$ cat src/rtl/lane_mem_arb_pkg.sv
// Shared defaults and the requester id type for the lane DMA memory arbiter.
package lane_mem_arb_pkg;

    localparam int DEF_NUM_REQ   = 4;
    localparam int DEF_ADDR_W    = 24;
    localparam int DEF_DATA_W    = 32;
    localparam int DEF_TAG_DEPTH = 8;

    typedef logic [$clog2(DEF_NUM_REQ)-1:0] req_id_t;

endpackage

$ cat src/rtl/lane_mem_arb_tag_fifo.sv
// In-order FIFO of requester ids for reads that are outstanding at the memory controller.
module lane_mem_arb_tag_fifo
    import lane_mem_arb_pkg::*;
#(
    parameter int ID_W  = $bits(req_id_t),
    parameter int DEPTH = DEF_TAG_DEPTH
) (
    input  logic                     clk,
    input  logic                     reset_poweron,
    input  logic                     push_i,
    input  logic [ID_W-1:0]          push_id_i,
    input  logic                     pop_i,
    output logic                     full_o,
    output logic                     empty_o,
    output logic [ID_W-1:0]          head_o,
    output logic [$clog2(DEPTH):0]   count_o
);

    localparam int PTR_W = $clog2(DEPTH);

    logic [ID_W-1:0]  mem_q [DEPTH];
    logic [PTR_W-1:0] wr_ptr_q, wr_ptr_d;
    logic [PTR_W-1:0] rd_ptr_q, rd_ptr_d;
    logic [PTR_W:0]   count_q, count_d;
    logic             do_push, do_pop;

    assign full_o  = (count_q == (PTR_W+1)'(DEPTH));
    assign empty_o = (count_q == '0);
    assign head_o  = mem_q[rd_ptr_q];
    assign count_o = count_q;

    assign do_push = push_i & ~full_o;
    assign do_pop  = pop_i & ~empty_o;

    // NOTE: every signal assigned in always_comb gets a default first, so no latch is inferred.
    always_comb begin
        wr_ptr_d = wr_ptr_q;
        rd_ptr_d = rd_ptr_q;
        count_d  = count_q;
        if (do_push) wr_ptr_d = wr_ptr_q + PTR_W'(1);
        if (do_pop)  rd_ptr_d = rd_ptr_q + PTR_W'(1);
        case ({do_push, do_pop})
            2'b10:   count_d = count_q + (PTR_W+1)'(1);
            2'b01:   count_d = count_q - (PTR_W+1)'(1);
            default: count_d = count_q;
        endcase
    end

    // NOTE: storage is not reset; entries are only read once count marks them valid.
    always_ff @(posedge clk) begin
        if (do_push) mem_q[wr_ptr_q] <= push_id_i;
    end

    // NOTE: sequential state uses non-blocking assignments so all flops update together.
    always_ff @(posedge clk) begin
        if (reset_poweron) begin
            wr_ptr_q <= '0;
            rd_ptr_q <= '0;
            count_q  <= '0;
        end else begin
            wr_ptr_q <= wr_ptr_d;
            rd_ptr_q <= rd_ptr_d;
            count_q  <= count_d;
        end
    end

endmodule

$ cat src/rtl/lane_mem_arb.sv
// Round-robin arbiter sharing one memory controller port among lane DMA requesters,
// with zero-latency forwarding and in-order read response routing via an id FIFO.
module lane_mem_arb
    import lane_mem_arb_pkg::*;
#(
    parameter int NUM_REQ   = DEF_NUM_REQ,
    parameter int ADDR_W    = DEF_ADDR_W,
    parameter int DATA_W    = DEF_DATA_W,
    parameter int TAG_DEPTH = DEF_TAG_DEPTH
) (
    input  logic                        clk,
    input  logic                        reset_poweron,
    input  logic [NUM_REQ-1:0]          dma__arb__write_valid,
    input  logic [NUM_REQ*ADDR_W-1:0]   dma__arb__write_address,
    input  logic [NUM_REQ*DATA_W-1:0]   dma__arb__write_data,
    output logic [NUM_REQ-1:0]          arb__dma__write_ready,
    input  logic [NUM_REQ-1:0]          dma__arb__read_valid,
    input  logic [NUM_REQ*ADDR_W-1:0]   dma__arb__read_address,
    output logic [NUM_REQ-1:0]          arb__dma__read_ready,
    output logic [NUM_REQ-1:0]          arb__dma__read_data_valid,
    output logic [DATA_W-1:0]           arb__dma__read_data,
    output logic                        arb__memc__write_valid,
    output logic [ADDR_W-1:0]           arb__memc__write_address,
    output logic [DATA_W-1:0]           arb__memc__write_data,
    input  logic                        memc__arb__write_ready,
    output logic                        arb__memc__read_valid,
    output logic [ADDR_W-1:0]           arb__memc__read_address,
    input  logic                        memc__arb__read_ready,
    input  logic                        memc__arb__read_data_valid,
    input  logic [DATA_W-1:0]           memc__arb__read_data,
    output logic                        arb__err_unexpected_rsp
);

    localparam int ID_W = (NUM_REQ > 1) ? $clog2(NUM_REQ) : 1;

    logic [ID_W-1:0]            rrp_q, rrp_d;
    logic                       err_q, err_d;
    logic [NUM_REQ-1:0]         eligible;
    logic [ID_W-1:0]            winner, cand;
    logic                       found, sel_write, sel_read, accept, push, pop;
    logic                       tag_full, tag_empty;
    logic [ID_W-1:0]            tag_head;
    logic [$clog2(TAG_DEPTH):0] unused_tag_count;
    int                         idx;

    // A full tag FIFO blocks reads outright, even when a response frees a slot this cycle.
    assign eligible = dma__arb__write_valid | (dma__arb__read_valid & {NUM_REQ{~tag_full}});

    always_comb begin
        winner = '0;
        found  = 1'b0;
        cand   = '0;
        idx    = 0;
        for (int k = 0; k < NUM_REQ; k++) begin
            idx = int'(rrp_q) + k;
            if (idx >= NUM_REQ) idx = idx - NUM_REQ;
            cand = ID_W'(idx);
            if (!found && eligible[cand]) begin
                found  = 1'b1;
                winner = cand;
            end
        end
    end

    assign sel_write = found & dma__arb__write_valid[winner];
    assign sel_read  = found & ~dma__arb__write_valid[winner] & dma__arb__read_valid[winner] & ~tag_full;

    always_comb begin
        arb__memc__write_valid   = sel_write;
        arb__memc__write_address = '0;
        arb__memc__write_data    = '0;
        arb__memc__read_valid    = sel_read;
        arb__memc__read_address  = '0;
        arb__dma__write_ready    = '0;
        arb__dma__read_ready     = '0;
        if (sel_write) begin
            arb__memc__write_address      = dma__arb__write_address[winner*ADDR_W +: ADDR_W];
            arb__memc__write_data         = dma__arb__write_data[winner*DATA_W +: DATA_W];
            arb__dma__write_ready[winner] = memc__arb__write_ready;
        end
        if (sel_read) begin
            arb__memc__read_address      = dma__arb__read_address[winner*ADDR_W +: ADDR_W];
            arb__dma__read_ready[winner] = memc__arb__read_ready;
        end
    end

    assign push   = sel_read & memc__arb__read_ready;
    assign accept = (sel_write & memc__arb__write_ready) | push;
    assign pop    = memc__arb__read_data_valid & ~tag_empty;

    always_comb begin
        rrp_d = rrp_q;
        if (accept) rrp_d = (int'(winner) == NUM_REQ - 1) ? '0 : winner + ID_W'(1);
    end

    always_comb begin
        arb__dma__read_data_valid = '0;
        if (pop) arb__dma__read_data_valid[tag_head] = 1'b1;
    end

    assign arb__dma__read_data     = memc__arb__read_data;
    assign err_d                   = err_q | (memc__arb__read_data_valid & tag_empty);
    assign arb__err_unexpected_rsp = err_q;

    always_ff @(posedge clk) begin
        if (reset_poweron) begin
            rrp_q <= '0;
            err_q <= 1'b0;
        end else begin
            rrp_q <= rrp_d;
            err_q <= err_d;
        end
    end

    lane_mem_arb_tag_fifo #(
        .ID_W  (ID_W),
        .DEPTH (TAG_DEPTH)
    ) u_tag_fifo (
        .clk           (clk),
        .reset_poweron (reset_poweron),
        .push_i        (push),
        .push_id_i     (winner),
        .pop_i         (pop),
        .full_o        (tag_full),
        .empty_o       (tag_empty),
        .head_o        (tag_head),
        .count_o       (unused_tag_count)
    );

endmodule
$ cat config.mk
export PLATFORM = ihp-sg13g2
export DESIGN_NAME = lane_mem_arb
export DESIGN_NICKNAME = d
export VERILOG_FILES = /design/src/rtl/lane_mem_arb_pkg.sv /design/src/rtl/lane_mem_arb_tag_fifo.sv /design/src/rtl/lane_mem_arb.sv
export SDC_FILE = /design/constraint.sdc
export NUM_CORES = 1
export LEC_CHECK = 0
export CORE_AREA = 20 20 150 153
export DETAILED_ROUTE_END_ITERATION = 8
export DIE_AREA = 0 0 170 173
export DONT_BUFFER_PORTS = 1
export PLACE_DENSITY = 0.73
export SYNTH_ARGS = -nofsm -noshare
export SYNTH_HDL_FRONTEND = slang
export SYNTH_HIERARCHICAL = 1
export SYNTH_SLANG_ARGS = --single-unit
$ cat constraint.sdc
create_clock -name clk -period 6.8 [get_ports clk]
set_input_delay 1.36 -clock clk [delete_from_list [all_inputs] [get_ports clk]]
set_output_delay 1.36 -clock clk [all_outputs]
set_load 0.01 [all_outputs]
After elaboration in Yosys (flattened, before gate mapping)
Memories as Yosys holds them, arrays and structs flattened. A register that Yosys moved wholly into a read port is not among the register bits. Cells that the tools add are included. W data, S select, Z words.

Bits in registers: 13. RAM bits: 16. Logic and storage cells: 107. Memories: 1.

Equal/unequal tests: 4. $add $sub $neg: 12. Mux-type cells: 40. $mul: 1. Reduce and logical (&&, ||, !) cells: 10. $lt $le $gt $ge: 12. Bitwise operators: 19. Shift operators: 3.

Memory list: u_tag_fifo.mem_q (words 8, width 2, read ports 1, clocked after Yosys merged registers in 1, wr ports 1, line lane_mem_arb_tag_fifo.sv:21) `logic [ID_W-1:0] mem_q [DEPTH];`.

Operators with widths (number): $shiftx A96 B8 Y24 (2); $shiftx A128 B8 Y32 (1); $mux W24 (2); $mux W32 (1); $lt A2 B3 Y1 const B (6); $mux W2 (9); $mux W1 (14); $and A4 B4 Y4 (3); $bmux W1 S2 (6); $mux W4 (3); $and A1 B1 Y1 (10); $ge A3 B3 Y1 const B (3); $pmux W4 S2 (1); $sub A2 B1 Y2 const B (4); $add A2 B2 Y3 const B (2); $add A3 B1 Y3 const B (2); $mux W3 (2); $logic_and A1 B1 Y1 (5); $add A4 B1 Y4 const B (1); $demux W1 S2 (2); $eq A2 B1 Y1 const B (2); $eq A4 B4 Y1 const B (1); $ge A2 B1 Y1 const B (2); $logic_not A4 Y1 (1); 11 further kinds (16).

Logic depth before layout (Yosys ltp)
Gate-level depths: netlist of the first run.

Depth after elaboration: 26. Depth in mapped cells: 17. Depth with buffers taken out: 13.

Modules after synthesis
Netlist of the first run, hierarchy kept.

Modules (own cells, without submodules): lane_mem_arb (area an instance 5366.8 um^2, times used 1, cells an instance 311); lane_mem_arb_tag_fifo (area an instance 2636.3 um^2, times used 1, cells an instance 120).

Worst setup path after synthesis of the first run
No wires, ideal clock.

Path type: input-to-output. Start: in dma__arb__read_valid[0]. End: out arb__memc__write_data[10]. Path buffers: 3. Slack: 3015 ps. Data arrival time: 2425 ps. Data required time: 5440 ps. Stages on the path: 9. Cells stage by stage: nor2b_1 > o21ai_1 > a221oi_1 > or2_1 > buf_4 > buf_8 > buf_8 > mux4_1 > and2_1.

Word-level cells in the longest chain between the ends: 18. Elaborated cells between the ends (all ways): 29. Those cells by class: shift: 1; mux: 19; bitwise: 3; reduce/logical: 6.

Ends and longest elaborated chain: start, declared (line lane_mem_arb.sv:17) `input logic [NUM_REQ-1:0] dma__arb__read_valid,`; $and A4 B4 Y4 (*) (line lane_mem_arb.sv:47) `assign eligible = dma__arb__write_valid | (dma__arb__read_valid & {NUM_REQ{~tag_full}});`; $or A4 B4 Y4 (*) (line lane_mem_arb.sv:47); branches (longest 15 deep; another with $bmux W1 S2); $mux W32 (*) (line lane_mem_arb.sv:76) `if (sel_write) begin`; end, declared (line lane_mem_arb.sv:24) `output logic [DATA_W-1:0] arb__memc__write_data,`.

Every way passes the cells marked *. The select of a mux whose other input is x is not followed.

Worst setup path in the final report of the first run
Start: in dma__arb__read_valid[0]. End: out arb__memc__write_address[4].

Word-level cells in the longest chain between the ends: 18. Elaborated cells between the ends (all ways): 30. Those cells by class: mul: 1; shift: 1; mux: 19; bitwise: 3; reduce/logical: 6.

Ends and longest elaborated chain: $and A4 B4 Y4 (*) (line lane_mem_arb.sv:47); $or A4 B4 Y4 (*) (line lane_mem_arb.sv:47); branches (longest 15 deep; another with $bmux W1 S2); $mux W24 (*) (line lane_mem_arb.sv:76); end, declared (line lane_mem_arb.sv:23) `output logic [ADDR_W-1:0] arb__memc__write_address,`.

Marks and branches as above.

==> results of run 1 <==
[cell usage in the layout, fill, tap and decap left out, types with 3 or more instances in the layout]
master            n
sg13g2_a21oi_1   14
sg13g2_nand2_1   13
sg13g2_inv_1     15
sg13g2_o21ai_1    6
sg13g2_nor2b_1   28
sg13g2_nor3_1    10
sg13g2_nor2_1    23
sg13g2_nor4_1     3
sg13g2_mux4_1    84
sg13g2_a21o_1     4
sg13g2_buf_4      9
sg13g2_tiehi     32
sg13g2_xnor2_1    3
sg13g2_nand3_1    8
sg13g2_xor2_1     3
sg13g2_mux2_1    20
sg13g2_a22oi_1    4
sg13g2_a221oi_1   7
sg13g2_buf_1     47
sg13g2_nand2b_1   9
sg13g2_dfrbpq_1  32
sg13g2_and2_1    58
[power groups by stage]
stage          logic, W  clock network [W]  registers (W)
2_1_floorplan  0.000698                  0       0.000305
3_3_place_gp   0.000783                  0       0.000309
3_5_place_dp   0.000794                  0       0.000311
4_1_cts        0.000796          0.0000939       0.000308
5_1_grt        0.000844          0.0000998       0.000309
6_report       0.000803          0.0000905       0.000307
[worst max path at each step]
stage,from,endpoint,slack (ps),cells after the start
floorplan,dma__arb__read_valid[0],arb__memc__write_data[10],3020,9
finish,dma__arb__read_valid[0],arb__memc__write_address[4],1730,10
global placement,dma__arb__read_valid[0],arb__memc__write_address[4],1860,10
CTS,dma__arb__read_valid[0],arb__memc__write_address[4],1780,10
global route,dma__arb__read_valid[0],arb__memc__write_address[4],1650,10
detailed placement,dma__arb__read_valid[0],arb__memc__write_address[4],1790,10
[layer usage]
| layer | routed length (um) | up-vias |
|---|---|---|
| Metal1 | - | 1701 |
| Metal2 | 14300 | 2024 |
| Metal3 | 16000 | 283 |
| Metal4 | 2200 | 10 |
| Metal5 | 254 | - |
[cell type report]
class | count | area (um2) | share of cell area [%]
Tie cell | 32 | 232 | 2.94
Timing Repair Buffer | 47 | 341 | 4.31
Sequential cell | 32 | 1570 | 19.8
Inverter | 16 | 88.9 | 1.12
Multi-Input combinational cell | 312 | 5550 | 70.2
Clock buffer | 9 | 131 | 1.65
[sequential cells by signal (all words and copies together) (netlist names), named ones only]
register                 count
u_tag_fifo/mem_q            16
u_tag_fifo/wr_ptr_q          3
rrp_q                        2
u_tag_fifo/rd_ptr_q          3
u_tag_fifo/count_o           4
arb__err_unexpected_rsp      1
[per-stage QoR]
step,setup WS (ps),power (W),area (um2),util (%),cells
after global routing,1650,0.00125,7910,47.5,448
after detailed placement,1790,0.00110,7780,46.7,439
after CTS,1780,0.00120,7910,47.5,448
after floorplan,3020,0.00100,8220,-,461
final,1730,0.00120,7910,47.5,448
after global placement,1860,0.00109,7780,46.7,439
[worst register-to-register path: cells and delay by family, from the launching register on]
| kind | cells | stage delay [ps] |
|---|---|---|
| AO/OA/AOI/OAI | 3 | 400 |
| buffers and inverters | 3 | 410 |
| flip-flops | 1 | 220 |
| AND/OR/NAND/NOR | 8 | 1550 |
[logic make-up (layout without fill, tap and decap cells)]
kind of cell              count (synthesis)  after routing  share of synthesized area [%]
AOI/OAI and AO/OA                        36             36                           4.90
xor gates and xnor gates                  6              6                           1.09
buffers and inverters                    85             72                           10.9
DFF                                      32             32                           19.6
muxes                                   105            105                           44.8
other                                     2             32                          0.181
and+or+nand+nor                         165            165                           18.6
==> results, run 1 <==
- The startpoint kind of the worst setup timing path is an input pin.
- The register bit count reported by yosys is 32.
- The number of input and output port buffers inserted is 0.
- The worst setup path is captured at a primary output.
- The final layout contains 815 nets.
- The origin of the critical flop-to-flop path is u_tag_fifo/count_o[0].
- The post-synthesis cell type count is 38.
- The critical path data arrival time is 3710 ps.
- The largest fanout of any net on the critical path is 8.
- The placement row count is 34.
- Clock tree synthesis selected as its root buffer the cell sg13g2_buf_4.
- The worst register-to-register path ends at u_tag_fifo/count_o[3].
- The normalized max-slew margin is 78.4%.
- The clock sink count is 32.
- For this block, the initial DRC count from the detailed router was 334.
- After global routing, the most crowded layer is Metal2.
- The HPWL after detailed placement is 30,400 um.
- The synthesized design devotes to its leading area cell type 40.0% of total area.
- The final hold slack is 323 ps.
- The height of the die is 173 um.
- The clock slew seen by the registers of the worst setup and hold paths is 40 ps.
- The share of total power dissipated in the clock network is 7.5%.
- The overall global routing resource usage is 14.4%.
- The number of design rule violations left after detail routing is 0.
- The flow ran to the end, and the final reports show no timing, DRC or antenna violations.
- Each instance of the synthesized netlist takes up on average 18.6 um2.
- The post-cts repair resize count is 0.
- The synthesized area is 0.00800 mm2.
- The repair_antennas step left the layout with diodes totalling 0.
- In the routed layout, each cell is associated on average with a via count of 8.97.
- The core area is 0.0167 mm2.
- The dominant cell by count in the synthesized netlist is sg13g2_mux4_1.
- The wire length of the first global-routing pass is 43,200 um.
- The worst path in the final design needs a cycle of 5070 ps, including I/O delays and setup.
- Data on the critical path is required at its endpoint by 5440 ps.
- The number of buffers and inverters on the critical path is 4.
- The final total negative setup slack is 0 ps.
- The total via count in the routed design is 4,018.
- The worst register-to-register path has a setup slack of 4100 ps.
- The routing usage on Metal2 is 31.7%.
- The total leakage power is 591 nW.
- For this design the total switching power over the nets is 0.000437 W.
- The share of total power dissipated in combinational logic is 66.9%.
- The die covers 0.0294 mm2.
- Setup repair after global routing left no endpoint under its margin.
- The die extent in x is 170 um.
- During synthesis, Yosys emitted a total of 4 warnings.
- The share of total power dissipated in sequential elements is 25.6%.
- The Metal3 usage in global routing is 24.5%.
- The total of max-cap violations is 0.
- The filler cell count is 949.
- In the synthesized netlist the dominant register cell turns out to be sg13g2_dfrbpq_1.
- In this run the number of H-tree levels came out at 3.
- The routability-driven placement congestion ratio is 0.850.
- The proportion of layout cells with a drive suffix above 1 is 4.02%.
- After detailed routing, the average wire length per cell comes to 73.2 um.
- The count of mapped cells out of synthesis is 431.
- Between clock sinks in the finished design, the worst skew comes to 3.83 ps.
- At the later pin of the worst-skew pair, clock insertion delay measures 210 ps.
- The stage delay of the slowest cell on the critical path is 380 ps.
- The area added between synthesis and finish is -1.13%.
- For this run, global-route usage on Metal4 was measured as 1.93%.
- The hold violation count in the final report is 0.
- The startpoint of the most critical hold path is u_tag_fifo/mem_q[3][0].
- For this run, the top clock speed supported by timing is 197 MHz.
- Sorting the synthesized cells by area gives the leading types as sg13g2_mux4_1 40%, sg13g2_dfrbpq_1 20%, sg13g2_and2_1 6.6%, sg13g2_mux2_1 4.5%, sg13g2_buf_1 3.2%.
- The peak supply drop is 1.34 mV.
- The antenna violation net count after detailed routing is 0.
- The end point of the most critical hold path is u_tag_fifo/mem_q[3][0].
- The count of pins on the block boundary is 492.
- For the pin with the worst max-slew slack, the measured transition is 542 ps.
- In this run the power density over the cells is 152 mW/mm2.
- The post-synthesis cell type with the largest combined area is sg13g2_mux4_1.
- For this run, the register share of the synthesized area comes to 19.6%.
- The internal power consumption is 0.000763 W.
- The net switching fraction of the power is 36.4%.
- The depth of the worst register-to-register path is 14.
- The hold-critical path depth is 1.
- The critical path goes through nor2b_1 -> o21ai_1 -> a221oi_1 -> or2_1 -> buf_1 -> buf_1 -> buf_1 -> buf_1 -> mux4_1 -> and2_1.
- The number of pins exceeding their max-slew limit in the final report is 0.
- The total of endpoints with negative setup slack in the final report is 0.
- The type of the tightest min-delay check is flop to flop.
- Clock tree synthesis inserted a total of 9 buffers.
- The routed design has 32,800 um of wire.
- The buffers inserted during post-CTS setup optimization is 0.
- The number of global-route vias before repair is 3,935.
- After layout, the worst path uses 74.6% of the clock period.
- The commonest cells after synthesis are 84 x sg13g2_mux4_1, 58 x sg13g2_and2_1, 35 x sg13g2_buf_1, 32 x sg13g2_dfrbpq_1, 28 x sg13g2_nor2b_1.
- The setup path with the least slack is of type input pin to primary output.
- The number of max-fanout violations in the final report was 0.
- The initial utilization of the core area, before any placement, comes to 48.1%.
- The pre-antenna-repair detailed-routing pass consisted of 5 iterations.
- The maximum clock path buffer count is 2.
- The number of antenna violations at the first check in global routing is 0.
- The tapcell count is 0.
- The family with the most delay on the worst path is buffers and inverters.
- The cell repeated most along the worst path is sg13g2_buf_1.
- The total of hold buffers inserted after clock tree synthesis is 0.
- Entering global routing, the biggest net connects 17 pins.
- The TritonCTS clock tree is built.
- The largest individual stage delay along the critical path comes from the cell sg13g2_buf_1.
- The total congestion overflow after global routing is 0.
No activity file was read; power rests on OpenSTA's default activity.
==> inputs of run 2 (changes only) <==
Settings changed: ABC_AREA set to 1, PLACE_DENSITY 0.73 to 0.64.
Clock period 6.8 ns to 5.25 ns, I/O delays scaled along.
==> results, run 2 <==
- The number of antenna violations at the first check in global routing is 0.
- The average size of a mapped cell is 11.1 um2.
- The worst setup path is launched from an input pin.
- The register name with the most flops is u_tag_fifo/mem_q.
- Setup repair after global routing left no endpoint under its margin.
- The congestion estimate from routability-driven global placement came to 0.777.
- The maximum clock path buffer count is 2.
- Entering global routing, the biggest net connects 10 pins.
- The end point of the most critical hold path is u_tag_fifo/mem_q[3][1].
- In this run the standard cell core region covers 0.0167 mm2.
- The largest fanout of any net on the critical path is 8.
- The total congestion overflow after global routing is 0.
- The area share of the leading cell type in the synthesized netlist is 26.1%.
- Setup slack on the worst reg-to-reg path comes out at 2330 ps.
- Setup violations remaining at the end of the flow were counted as 0.
- The number of synthesis warnings is 4.
- The total via count in the routed design is 5,119.
- The smallest clock period supported by the final layout is computed as 4250 ps.
- CTS built an H-tree with a depth of 3.
- The final critical path takes up 80.9% of the cycle.
- The Metal4 layer wire length in the routed design is 3450 um.
- The buffers inserted during post-CTS setup optimization is 0.
- The register with the most flip-flops in the layout has 16 of them.
- For this configuration, the core starts out at a cell density of 40.0%.
- The average wire length per cell after detail routing is 51.6 um.
- The hold violation count in the final report is 0.
- For the final database, setup skew stands at 3.71 ps.
- The clock insertion delay at the later pin of the skew report is 220 ps.
- The wire length of the first global-routing pass is 42,500 um.
- The detailed-routing iteration count for the pre-antenna-repair pass is 5.
- The number of clock buffers added by TritonCTS is 9.
- The largest total area in the synthesized netlist belongs to sg13g2_a22oi_1.
- The origin of the critical flop-to-flop path is u_tag_fifo/count_o[0].
- The register bit count reported by yosys is 32.
- The root buffer selected by CTS is sg13g2_buf_4.
- Global routing used 13.8% of the available tracks.
- The count of mapped cells out of synthesis is 600.
- The proportion of layout cells with a drive suffix above 1 is 4.93%.
- The final total negative setup slack is 0 ps.
- The most used flip-flop cell after synthesis is sg13g2_dfrbpq_1.
- The worst setup path is captured at a primary output.
- In the routed design, unresolved DRC markers number 0.
- The clock slew seen by the registers of the worst setup and hold paths is 30 ps.
- The slew at the pin with the worst max-slew slack is 304 ps.
- The number of DRC markers after the initial detailed-route iteration is 566.
- The half-perimeter wire length of the detailed placement result is 29,600 um.
- The dominant cell by count in the synthesized netlist is sg13g2_a22oi_1.
- The type of the tightest min-delay check is flop to flop.
- The number of pins exceeding their max-slew limit in the final report came to 0.
- The synthesized area is 0.00666 mm2.
- The clock sink count is 32.
- The worst pin sits at a relative slew slack of 87.9%.
- The total die area is 0.0294 mm2.
- The TritonCTS clock tree is built.
- The post-synthesis cell type count is 25.
- The final net count is 996.
- The total of hold buffers inserted after clock tree synthesis is 0.
- The run finished with clean final reports.
- The wire length after detailed routing is 32,400 um.
- The post-cts repair resize count is 0.
- The startpoint of the most critical hold path is u_tag_fifo/mem_q[3][1].
- The area growth from synthesis to layout is 3.38%.
- The amount of wire on Metal3 after detailed routing is 15,600 um.
- The hold-critical path depth is 2.
- The number of input and output port buffers inserted is 0.
- The commonest cells after synthesis are 160 x sg13g2_a22oi_1, 93 x sg13g2_a21oi_1, 66 x sg13g2_nand2_1, 65 x sg13g2_buf_1, 39 x sg13g2_inv_1.
- In this run the worst setup path begins at dma__arb__write_valid[0].
- The number of max-fanout violations in the final report came to 0.
- In the layout the commonest cells are 160 x sg13g2_a22oi_1, 93 x sg13g2_a21oi_1, 66 x sg13g2_nand2_1, 66 x sg13g2_buf_1, 39 x sg13g2_inv_1.
- The placement row count is 34.
- The depth of the worst register-to-register path is 23.
- The critical path start-end classification is input pin to primary output.
- The tapcell count is 0.
- The total of max-cap violations is 0.
- The critical path data arrival time is 3200 ps.
- In the routed layout, each cell is associated on average with a via count of 8.14.
- The Metal2 wire length is 12,600 um.
- For this run, the top clock speed supported by timing is 236 MHz.
- Leaving out fill and tap cells, the most frequent cell in the layout is sg13g2_a22oi_1.
- The required time of the worst setup path is 4200 ps.
- 0 antenna diodes ended up in the layout.
- In this run the remaining antenna-violating nets after routing total 0.
- The number of global-route vias before repair was 4,495.
- The count of pins on the block boundary is 492.
- The die is 173 um tall.
- The worst register-to-register path ends at u_tag_fifo/mem_q[7][1].
- By area the synthesized netlist is led by sg13g2_a22oi_1 26%, sg13g2_dfrbpq_1 24%, sg13g2_a21oi_1 13%, sg13g2_nand2_1 7.2%, sg13g2_buf_1 7.1%.
- Of the synthesized area, sequential elements account for 23.6%.
- The die is 170 um wide.
run 2: cell type report:
cell class              count  area (um2)
tie cells                  32         232
fillers                  1091        9770
inverters                  44         252
multi-input cells         446        4220
clock buffers               9         131
repair buffers             66         479
flip-flops and latches     32        1570
run 2: layer usage:
metal / share of wire [%] / GRT usage (%) / up-vias
Metal1: - / - / 2239
Metal2: 39 / 29.0 / 2409
Metal3: 48 / 22.9 / 435
Metal4: 11 / 2.79 / 36
Metal5: 2.4 / 1.19 / -
run 2: worst max-delay path by stage:
stage / depth (start not counted) / end / slack, ps
2_1_floorplan: 15 / arb__memc__write_address[0] / 1980
3_3_place_gp: 16 / arb__memc__write_data[7] / 1100
3_5_place_dp: 15 / arb__memc__write_data[9] / 1050
4_1_cts: 15 / arb__memc__write_data[9] / 1050
5_1_grt: 15 / arb__memc__write_data[9] / 820
6_report: 16 / arb__memc__write_data[7] / 1000
run 2: cell families after synthesis:
family          count (synthesis)  synth area share, %
xor+xnor                        3                0.655
simple gates                  160                 19.9
flops                          32                 23.6
buf+inv                       120                 12.8
compound gates                283                 42.9
other cells                     2                0.218
run 2: worst max-delay path, stage by stage:
cell and delay [ps]:
sg13g2_inv_1 40, sg13g2_nand3_1 110, sg13g2_nand2_1 90, sg13g2_nand2_2 90
sg13g2_nor2_2 80, sg13g2_nand2_1 60, sg13g2_nand3_1 50, sg13g2_nand2_2 120
sg13g2_nor2_1 230, sg13g2_buf_1 210, sg13g2_buf_1 180, sg13g2_buf_1 200
sg13g2_buf_1 200, sg13g2_buf_1 180, sg13g2_a22oi_1 120, sg13g2_a21oi_1 170
run 2: metrics by stage:
stage	util, %	cells	worst slack, ps	area (um2)	hold WS (ps)
2_1_floorplan	-	630	1980	6880	268
3_3_place_gp	40.5	620	1100	6750	278
3_5_place_dp	40.5	620	1050	6750	283
4_1_cts	41.3	629	1050	6880	293
5_1_grt	41.3	629	819	6880	310
6_report	41.3	629	1000	6880	290
Power of run 2 is not shown: default switching activity piles up to over one toggle a cycle in this logic, so the estimate is an artifact.
==> inputs of run 3 (changes only) <==
Settings changed: CORE_AREA 20 20 150 153 to 20 20 148 151, DIE_AREA 0 0 170 173 to 0 0 168 171, PLACE_DENSITY 0.64 to 0.67.
Clock period 5.25 ns to 3.9 ns, I/O delays scaled along.
==> results, run 3 (synthesis gave the netlist of run 2 again) <==
- The run finished with clean final reports.
- The maximum number of pins on one net before global-route repair is 10.
- Across all layers, the routed design uses 5,140 vias.
- The overall global routing resource usage is 15.1%.
- The largest fanout of any net on the critical path is 8.
- Clock latency on the worst-skew pair, taken at its later pin, is 220 ps.
- The buffers inserted during post-CTS setup optimization is 0.
- The clock slew seen by the registers of the worst setup and hold paths is 40 ps.
- The register-to-register setup slack is 970 ps.
- The number of input and output port buffers inserted is 0.
- The first global-routing pass estimated 44,600 um of wire.
- By startpoint and endpoint, the worst setup path is classified as input pin to primary output.
- On the critical path the largest part of the delay comes from simple AND/OR/NAND/NOR gates.
- The initial cell density of the core is 41.8%.
- The number of global-route vias before repair is 4,577.
- The antenna violation net count after detailed routing is 0.
- The number of max-fanout violations in the final report is 0.
- The wire length after detailed routing is 33,900 um.
- The ratio of final minimum period to clock period is 87.9%.
- The number of antenna violations at the first check in global routing is 0.
- The die extent in x is 168 um.
- The floorplan step defined a die boundary enclosing 0.0287 mm2.
- The cell repeated most along the worst path is sg13g2_nand2_1.
- Once detailed placement completed, the half-perimeter wirelength came to 31,000 um.
- In the routed layout, each cell is associated on average with a via count of 8.06.
- The hold violation count in the final report came to 0.
- The number of antenna diodes is 0.
- At the pin with the least slew margin, the transition time is 334 ps.
- For this block, the initial DRC count from the detailed router was 509.
- The kind of end point of the critical path is a primary output.
- The origin of the critical flop-to-flop path is u_tag_fifo/count_o[0].
- After clock tree synthesis, the flow added hold-fix buffers numbering 0.
- Summed over all layers, the global routing overflow is 0.
- The final cell count without fillers is 638.
- TritonCTS built the clock tree.
- The final worst clock skew is 3.81 ps.
- The clock sink count is 32.
- The proportion of layout cells with a drive suffix above 1 is 5.02%.
- The top cell types in the final layout, fill and taps aside, are 160 x sg13g2_a22oi_1, 93 x sg13g2_a21oi_1, 74 x sg13g2_buf_1.
- After floorplanning, the core was sized to cover 0.0159 mm2.
- In the final timing run, aggregate negative setup slack is 0 ps.
- Measured in cells, the most critical reg-to-reg path has a length of 23.
- The number of cells after detailed placement is 629.
- The filler cell count is 1,033.
- The height of the die is 171 um.
- The TritonCTS buffer count is 9.
- The register name with the most flops is u_tag_fifo/mem_q.
- The placement row count is 33.
- Traced cell by cell, the critical path runs through nand2_1 -> nand3_1 -> nand2_1 -> nor2_1 -> nor2_1 -> nand2_1 -> nand3_1 -> nand2_2 -> nand2_1 -> inv_1 -> buf_1 -> buf_1 -> buf_1 -> a22oi_1 -> a21oi_1.
- In this run the critical register-to-register path is captured at u_tag_fifo/mem_q[7][1].
- The area added between synthesis and finish is 4.39%.
- The total buffers and inverters traversed by the critical path is 4.
- In this run the worst setup path begins at dma__arb__read_valid[1].
- The fmax is 292 MHz.
- Setup violations remaining at the end of the flow were counted as 0.
- The area occupied by multi-input gates is 0.00422 mm2.
- The number of design rule violations left after detail routing is 0.
- The routability-driven placement congestion ratio is 0.799.
- The register with the most flip-flops in the layout has 16 of them.
- In this run the worst hold path is classified as flop to flop.
- The tapcell count is 0.
- Max-cap violations in this run came to 0.
- The startpoint kind of the worst setup timing path is an input pin.
- The required time of the worst setup path is 3120 ps.
- On the critical path, the stage with the largest delay is an instance of sg13g2_buf_1.
- The number of pins exceeding their max-slew limit in the final report is 0.
- The stage delay of the slowest cell on the critical path is 220 ps.
- The critical path data arrival time is 2650 ps.
- The end point of the critical path is arb__memc__read_address[14].
- The level count of the clock H-tree is 3.
- In this run, post-CTS repair resized a total of 0 instances.
- The normalized max-slew margin is 86.7%.
- Setup repair after global routing left no endpoint under its margin.
- After the last flow step, the layout net total stands at 1,005.
- The detailed-routing iteration count for the pre-antenna-repair pass is 5.
- Pin placement for this block handled 492 I/O pins.
- The tightest hold path in the finished design has a slack of 295 ps.
- The worst path needs 3430 ps of the cycle, external delays included.
- The root buffer selected by CTS is sg13g2_buf_4.
- The average wire length per cell after detail routing is 53.1 um.
- The maximum clock path buffer count is 2.
- The number of cells on the critical path is 15.
- The footprint of the flip-flops and latches is 0.00157 mm2.
- The library cell used most frequently in the layout, excluding fill and tap cells, is sg13g2_a22oi_1.
-- run 3: changes by cell type in the layout (fill, tap and decap cells not counted), sizes merged --
| cell | before | now |
|---|---|---|
| buf | 75 | 84 |
-- run 3: routing by layer --
metal	wire [um]	vias to the layer above	global-route usage [%]
Metal1	-	2256	-
Metal2	13400	2433	31.9
Metal3	17300	424	27.0
Metal4	2820	27	1.81
Metal5	382	-	0.502
-- run 3: metrics by stage --
step / cell area [um2] / util [%] / worst slack (ps)
6_report: 6950 / 43.6 / 470
4_1_cts: 6950 / 43.6 / 501
3_3_place_gp: 6810 / 42.8 / 638
2_1_floorplan: 6880 / - / 1170
5_1_grt: 6950 / 43.6 / 199
3_5_place_dp: 6820 / 42.8 / 507
-- run 3: worst min-delay path, cell delays in order, from the launching register on --
cell and delay, ps:
sg13g2_dfrbpq_1 180, sg13g2_nand2_1 40, sg13g2_o21ai_1 40
-- run 3: worst min path at each step --
stage               depth (start not counted)                     end                    from
global route                                2  u_tag_fifo/mem_q[1][1]  u_tag_fifo/mem_q[1][1]
finish                                      2  u_tag_fifo/mem_q[7][0]  u_tag_fifo/mem_q[7][0]
global placement                            2  u_tag_fifo/mem_q[7][0]  u_tag_fifo/mem_q[7][0]
CTS                                         2  u_tag_fifo/mem_q[1][1]  u_tag_fifo/mem_q[1][1]
floorplan                                   2  u_tag_fifo/mem_q[3][0]  u_tag_fifo/mem_q[3][0]
detailed placement                          2  u_tag_fifo/mem_q[1][1]  u_tag_fifo/mem_q[1][1]
-- run 3: final cells by class --
type / count / share of cell area (%)
inverters: 44 / 3.63
multi-input cells: 446 / 60.7
flip-flops and latches: 32 / 22.6
tie cells: 32 / 3.34
clock buffers: 9 / 1.88
repair buffers: 75 / 7.86
Power of run 3 is left out for the same reason.
